`config.mk`:
```
export PLATFORM = ihp-sg13g2
export DESIGN_NAME = commit_trace_buffer_flat
export DESIGN_NICKNAME = d
export VERILOG_FILES = /design/src/rtl/commit_trace_buffer_if.sv /design/src/rtl/commit_trace_buffer.sv /design/src/flat_wrapper.sv
export SDC_FILE = /design/constraint.sdc
export NUM_CORES = 2
export LEC_CHECK = 0
export CAP_MARGIN = 5
export CORE_UTILIZATION = 62
export CTS_BUF_LIST = sg13g2_buf_16
export CTS_CLUSTER_SIZE = 8
export DETAILED_ROUTE_END_ITERATION = 12
export DONT_BUFFER_PORTS = 1
export PLACE_DENSITY = 0.85
export SLEW_MARGIN = 30
export SYNTH_ARGS = -nofsm -noshare
export SYNTH_HDL_FRONTEND = slang
export SYNTH_SLANG_ARGS = --single-unit
```
`constraint.sdc`:
```
create_clock -name clk -period 2.02 [get_ports clk]
set_input_delay 0 -clock clk [delete_from_list [all_inputs] [get_ports clk]]
set_output_delay 0 -clock clk [all_outputs]
set_load 0.02 [all_outputs]
```
`src/rtl/commit_trace_buffer_if.sv`:
```
// Drain port of the commit trace buffer: valid/ready handshake carrying one
// commit record (PC, instruction, ALU result, write-back data, flags, sequence).
interface commit_trace_buffer_if #(
    parameter int XLEN = 32
);
    logic            out_valid;
    logic            out_ready;
    logic [XLEN-1:0] out_pc;
    logic [XLEN-1:0] out_instr;
    logic [XLEN-1:0] out_alu;
    logic [XLEN-1:0] out_wdata;
    logic [2:0]      out_flags;
    logic [15:0]     out_seq;

    modport master (
        output out_valid, out_pc, out_instr, out_alu, out_wdata, out_flags, out_seq,
        input  out_ready
    );

    modport slave (
        input  out_valid, out_pc, out_instr, out_alu, out_wdata, out_flags, out_seq,
        output out_ready
    );
endinterface

```
`src/rtl/commit_trace_buffer.sv`:
```
// Circular FIFO recording one sequence-numbered commit record per clock from the
// processor's observation outputs; drained over a valid/ready port, drops counted.
module commit_trace_buffer #(
    parameter int DEPTH = 16,
    parameter int XLEN  = 32
) (
    input  logic                     clk,
    input  logic                     rst,
    input  logic                     cap_en,
    input  logic [XLEN-1:0]          pc,
    input  logic [XLEN-1:0]          instruction,
    input  logic [XLEN-1:0]          ALU_result,
    input  logic [XLEN-1:0]          write_data,
    input  logic                     RegWrite,
    input  logic                     MemRead,
    input  logic                     MemWrite,
    commit_trace_buffer_if.master    drain,
    output logic [$clog2(DEPTH):0]   count,
    output logic                     full,
    output logic                     empty,
    output logic [15:0]              drop_cnt,
    output logic                     overflow
);
    localparam int AW    = $clog2(DEPTH);
    localparam int REC_W = 4 * XLEN + 3 + 16;

    logic [REC_W-1:0] r_mem [DEPTH];
    logic [AW-1:0]    r_wr_ptr;
    logic [AW-1:0]    r_rd_ptr;
    logic [AW:0]      r_count;
    logic             r_full;
    logic             r_empty;
    logic [15:0]      r_seq;
    logic [15:0]      r_drop_cnt;
    logic             r_overflow;

    logic             w_try;
    logic             w_pop;
    logic             w_push;
    logic             w_drop;
    logic [AW:0]      w_count_nxt;
    logic [REC_W-1:0] w_head;

    function automatic logic [15:0] sat_inc16(input logic [15:0] v);
        return (v == 16'hFFFF) ? v : v + 16'd1;
    endfunction

    // An all-zero instruction is a reset bubble and never consumes a sequence number.
    assign w_try  = cap_en && (instruction != '0);
    assign w_pop  = !r_empty && drain.out_ready;
    assign w_push = w_try && (!r_full || w_pop);
    assign w_drop = w_try && r_full && !w_pop;

    always_comb begin
        w_count_nxt = r_count;
        case ({w_push, w_pop})
            2'b10:   w_count_nxt = r_count + 1'b1;
            2'b01:   w_count_nxt = r_count - 1'b1;
            default: w_count_nxt = r_count;
        endcase
    end

    // Storage is data only: not reset, a stale slot is harmless once pointers clear.
    always_ff @(posedge clk) begin
        if (w_push) begin
            r_mem[r_wr_ptr] <= {pc, instruction, ALU_result, write_data,
                                RegWrite, MemRead, MemWrite, r_seq};
        end
    end

    always_ff @(posedge clk) begin
        if (rst) begin
            r_wr_ptr   <= '0;
            r_rd_ptr   <= '0;
            r_count    <= '0;
            r_full     <= 1'b0;
            r_empty    <= 1'b1;
            r_seq      <= '0;
            r_drop_cnt <= '0;
            r_overflow <= 1'b0;
        end else begin
            if (w_push) r_wr_ptr <= r_wr_ptr + 1'b1;
            if (w_pop)  r_rd_ptr <= r_rd_ptr + 1'b1;
            r_count <= w_count_nxt;
            r_full  <= (w_count_nxt == (AW+1)'(DEPTH));
            r_empty <= (w_count_nxt == '0);
            // Dropped captures still advance seq so gaps in out_seq expose losses.
            if (w_try) r_seq <= r_seq + 16'd1;
            if (w_drop) begin
                r_drop_cnt <= sat_inc16(r_drop_cnt);
                r_overflow <= 1'b1;
            end
        end
    end

    assign w_head = r_mem[r_rd_ptr];

    assign drain.out_valid = !r_empty;
    assign {drain.out_pc, drain.out_instr, drain.out_alu, drain.out_wdata,
            drain.out_flags, drain.out_seq} = w_head;

    assign count    = r_count;
    assign full     = r_full;
    assign empty    = r_empty;
    assign drop_cnt = r_drop_cnt;
    assign overflow = r_overflow;
endmodule

```
`src/flat_wrapper.sv`:
```
// flat-port wrapper written by rule: the top's interface ports become plain ports
module commit_trace_buffer_flat 
#(
    parameter int DEPTH = 16,
    parameter int XLEN  = 32
)
  (clk, rst, cap_en, pc, instruction, ALU_result, write_data, RegWrite, MemRead, MemWrite, count, full, empty, drop_cnt, overflow, drain_out_valid, drain_out_pc, drain_out_instr, drain_out_alu, drain_out_wdata, drain_out_flags, drain_out_seq, drain_out_ready);
  commit_trace_buffer_if #(.XLEN(XLEN)) drain_i ();
  input  logic clk;
  input  logic rst;
  input  logic cap_en;
  input  logic [XLEN-1:0] pc;
  input  logic [XLEN-1:0] instruction;
  input  logic [XLEN-1:0] ALU_result;
  input  logic [XLEN-1:0] write_data;
  input  logic RegWrite;
  input  logic MemRead;
  input  logic MemWrite;
  output logic [$clog2(DEPTH):0] count;
  output logic full;
  output logic empty;
  output logic [15:0] drop_cnt;
  output logic overflow;
  output wire logic [$bits(drain_i.out_valid)-1:0] drain_out_valid;
  output wire logic [$bits(drain_i.out_pc)-1:0] drain_out_pc;
  output wire logic [$bits(drain_i.out_instr)-1:0] drain_out_instr;
  output wire logic [$bits(drain_i.out_alu)-1:0] drain_out_alu;
  output wire logic [$bits(drain_i.out_wdata)-1:0] drain_out_wdata;
  output wire logic [$bits(drain_i.out_flags)-1:0] drain_out_flags;
  output wire logic [$bits(drain_i.out_seq)-1:0] drain_out_seq;
  input wire logic [$bits(drain_i.out_ready)-1:0] drain_out_ready;
  assign drain_out_valid = drain_i.out_valid;
  assign drain_out_pc = drain_i.out_pc;
  assign drain_out_instr = drain_i.out_instr;
  assign drain_out_alu = drain_i.out_alu;
  assign drain_out_wdata = drain_i.out_wdata;
  assign drain_out_flags = drain_i.out_flags;
  assign drain_out_seq = drain_i.out_seq;
  assign drain_i.out_ready = drain_out_ready;
  commit_trace_buffer #(.DEPTH(DEPTH), .XLEN(XLEN)) u_core (.clk(clk), .rst(rst), .cap_en(cap_en), .pc(pc), .instruction(instruction), .ALU_result(ALU_result), .write_data(write_data), .RegWrite(RegWrite), .MemRead(MemRead), .MemWrite(MemWrite), .drain(drain_i), .count(count), .full(full), .empty(empty), .drop_cnt(drop_cnt), .overflow(overflow));
endmodule
```
==> flow_metrics.py <==
metrics = {
    "yosys": {
        "post_synth_instance_area_um2": 206000,
        "synthesis.instances": 6590,
        "ys.warnings.count": 1,
        "synth_seq_cells": 2404,
        "synth_cell_types": 32,
        "seq_area_frac_synth": 0.573,
        "syn_area_per_cell_um2": 31.2,
    },
    "clock_network": {
        "insertion_delay_ns": 0.47,
        "cts_root_buffer": "sg13g2_buf_16",
        "cts.path.max_buffers": 4,
        "clkTransAtPathRegs_ns": 0.03,
        "tritoncts": "done",
        "cts_buf_count": 382,
        "clkSinkCount": 2404,
        "cts.htree.levels": 6,
    },
    "sta": {
        "finalHoldViolCount": 0,
        "fmax_ghz": 0.527,
        "fin_crit_ns": 1.90,
        "max_slew.worst_pin.slew_ns": 0.414,
        "finalSetupTns_ns": 0,
        "maxSlewViolCount": 0,
        "skew_ns": 0.0168,
        "unrepaired_setup_endpoints_after_global_routing": "yes",
        "max_fanout_violation_count": 1,
        "timing.final.crit_share": 0.939,
        "final_setup_violation_count": 0,
        "relative_max_transition_margin": 0.835,
        "holdWs_ns": 0.147,
    },
    "global_route": {
        "grt_antenna_before_repair": 7,
        "grt_max_degree": 50,
        "first_global_vias": 68400,
        "gr-total-overflow": 0,
        "wire_length_of_the_first_global_routing_pass_mm": 576,
        "grtUsageTotal": 0.131,
    },
    "floorplan": {
        "die_h_um": 611,
        "num_tapcells": 0,
        "dieArea_um2": 373000,
        "ios": 307,
        "initial_utilization": 0.626,
        "rows": 151,
        "die_width_um": 611,
        "coreArea_um2": 328000,
    },
    "detailed_routing": {
        "drtAntennaViolNets": 0,
        "wirelength_routed_mm": 417,
        "post-route-drc-count": 0,
        "vias": 65900,
        "drt-wirelength-per-cell_um": 41.4,
        "first_pass_iters": 5,
        "drt-initial-drc-count": 3941,
        "detail_route.vias_per_cell": 6.54,
    },
    "place": {
        "gp_routability_congestion": 0.483,
        "dp_hpwl_mm": 270,
        "portBuffers": 0,
    },
    "critical_path": {
        "r2r_start": "u_core.empty$_SDFF_PP1_",
        "cp-end-kind": "flop",
        "worstPathMaxFanout": 8,
        "cp_data_required_time_ns": 2.37,
        "crit_path_max_incr_delay_ns": 0.25,
        "startpoint_type": "flop",
        "critPathKind": "flop to flop",
        "timing.critical_path.from": "u_core.empty$_SDFF_PP1_",
        "worst_ep_arrival_time_ns": 2.25,
        "ordered_cell_list_for_the_critical_path": "nand2b_1, a221oi_1, buf_1, and3_2, nand2_2, buf_8, buf_16, buf_1, buf_8, mux2_1",
        "worst_path_max_delay_cell": "sg13g2_a221oi_1",
    },
    "finish": {
        "final_net_count": 10200,
        "mostFrequentLayoutCell": "sg13g2_tiehi",
        "final_layout_size_suffix_gt1_frac": 0.116,
        "nFillCells": 10400,
        "area_delta_synth_final_pct": 21.2,
        "finish.utilization": 0.759,
        "layout.cells.most_common_list": "sg13g2_tiehi, sg13g2_dfrbpq_1, sg13g2_mux2_1",
    },
    "status": {
        "failed_checks": "fanout limit",
        "run_status": "finished, violations left",
    },
    "flow_run": {
        "drv.max_cap_violation_count": 0,
    },
    "pwr": {
        "leakage_nw": 7400,
        "worst_ir_drop_vdd_uv": 17900,
        "power_density_nw_per_um2": 512,
    },
    "min_path": {
        "worst_hold_path_type": "primary input to flop",
        "hold_path_startpoint": "pc[28]",
    },
}
[final timing paths]
kind                                    endpoint  slack [ns]  depth (start not counted)
setup / recovery   u_core.r_mem[7][97]$_DFFE_PP_        0.12                         10
setup reg to reg   u_core.r_mem[7][97]$_DFFE_PP_        0.12                         10
hold / removal    u_core.r_mem[0][143]$_DFFE_PP_        0.15                          2
hold reg to reg   u_core.r_mem[2][134]$_DFFE_PP_        0.31                          1
[report_power, final]
part           switching (mW)  internal, mW
combinational            4.78          6.11
clock                    14.8          28.9
sequential               1.99          71.1
total                    21.6           106
[Yosys cell counts]
master,count,share of area
sg13g2_nor3_1,11,0.00049
sg13g2_nand2_2,1,0.000053
sg13g2_mux2_1,2376,0.21
sg13g2_nand3_1,19,0.00084
sg13g2_nor4_1,13,0.00069
sg13g2_tiehi,1,0.000035
sg13g2_buf_16,167,0.037
sg13g2_nand2b_1,10,0.00044
sg13g2_buf_8,141,0.016
sg13g2_buf_4,8,0.00056
sg13g2_or4_1,1,0.000071
sg13g2_xnor2_1,19,0.0013
sg13g2_mux4_1,715,0.13
sg13g2_nor2b_1,15,0.00066
sg13g2_nor2_1,60,0.0021
sg13g2_and3_1,2,0.00012
sg13g2_nor4_2,1,0.00011
sg13g2_buf_2,81,0.0036
sg13g2_and2_1,7,0.00031
sg13g2_o21ai_1,23,0.0010
sg13g2_and3_2,1,0.000062
sg13g2_nand2_1,34,0.0012
sg13g2_a21o_1,5,0.00031
sg13g2_and4_1,5,0.00035
sg13g2_nand4_1,11,0.00058
sg13g2_xor2_1,20,0.0014
sg13g2_dfrbpq_1,2404,0.57
sg13g2_buf_1,393,0.014
sg13g2_nand3b_1,3,0.00019
sg13g2_inv_1,13,0.00034
sg13g2_a221oi_1,3,0.00021
sg13g2_a21oi_1,27,0.0012
[flip-flops by register name (all words and copies together) (netlist names), named ones only]
name,cells
u_core.overflow,1
u_core.empty,1
u_core.r_mem,2352
u_core.r_rd_ptr,4
u_core.drop_cnt,16
u_core.full,1
u_core.r_seq,16
u_core.r_wr_ptr,4
u_core.count,5
[metal layers]
metal	up-vias	GRT usage	wire, µm
Metal1	31800	-	-
Metal2	32400	0.332	231000
Metal3	1756	0.202	171000
Metal4	20	0.00235	14100
Metal5	-	0	140
[worst max-delay path: cells and delay by family (launching register included)]
kind	cells	cell delay [ns]
simple gates	3	0.45
flops	1	0.17
compound gates	1	0.25
mux	1	0.14
buf+inv	5	0.76
[metrics by stage]
| stage | setup WS, ns | area, µm² | power [mW] | cells |
|---|---|---|---|---|
| finish | 0.123 | 249000 | 128 | 10100 |
| global route | -0.0351 | 249000 | 130 | 10100 |
| CTS | -0.0266 | 245000 | 127 | 9707 |
| detailed placement | -0.274 | 224000 | 83.0 | 9169 |
| global placement | 0.140 | 224000 | 82.5 | 9165 |
| floorplan | 0.421 | 223000 | 80.6 | 8993 |
[layout make-up]
| type | instances | area (µm²) | share of cell area |
|---|---|---|---|
| repair buffers | 1464 | 22500 | 0.0903 |
| tie cells | 2404 | 17400 | 0.0700 |
| flip-flops and latches | 2404 | 118000 | 0.473 |
| diodes | 2 | 10.9 | 0.0000437 |
| inverters | 13 | 70.8 | 0.000284 |
| clock buffers | 401 | 18200 | 0.0730 |
| clock inverters | 1 | 10.9 | 0.0000437 |
| multi-input cells | 3382 | 73200 | 0.294 |
[kinds of logic (layout without fill, tap and decap cells)]
family | after synthesis | after routing | share of synthesized area
mux | 3091 | 3091 | 0.342
flops | 2404 | 2404 | 0.573
buf+inv | 803 | 1879 | 0.0714
simple gates | 194 | 194 | 0.00828
compound gates | 58 | 58 | 0.00273
xor+xnor | 39 | 39 | 0.00275
other cells | 1 | 2406 | 0.0000353
[timing repair]
item                                     CTS  global route
setup buffers                              1            15
cloned                                     0             0
hold buffers                             135            62
gates resized for setup                  174            91
pin swaps                                  5             8
endpoints found under the hold margin   2148            62
endpoints found under the setup margin   155           123
(Power assumes the default switching activity.)
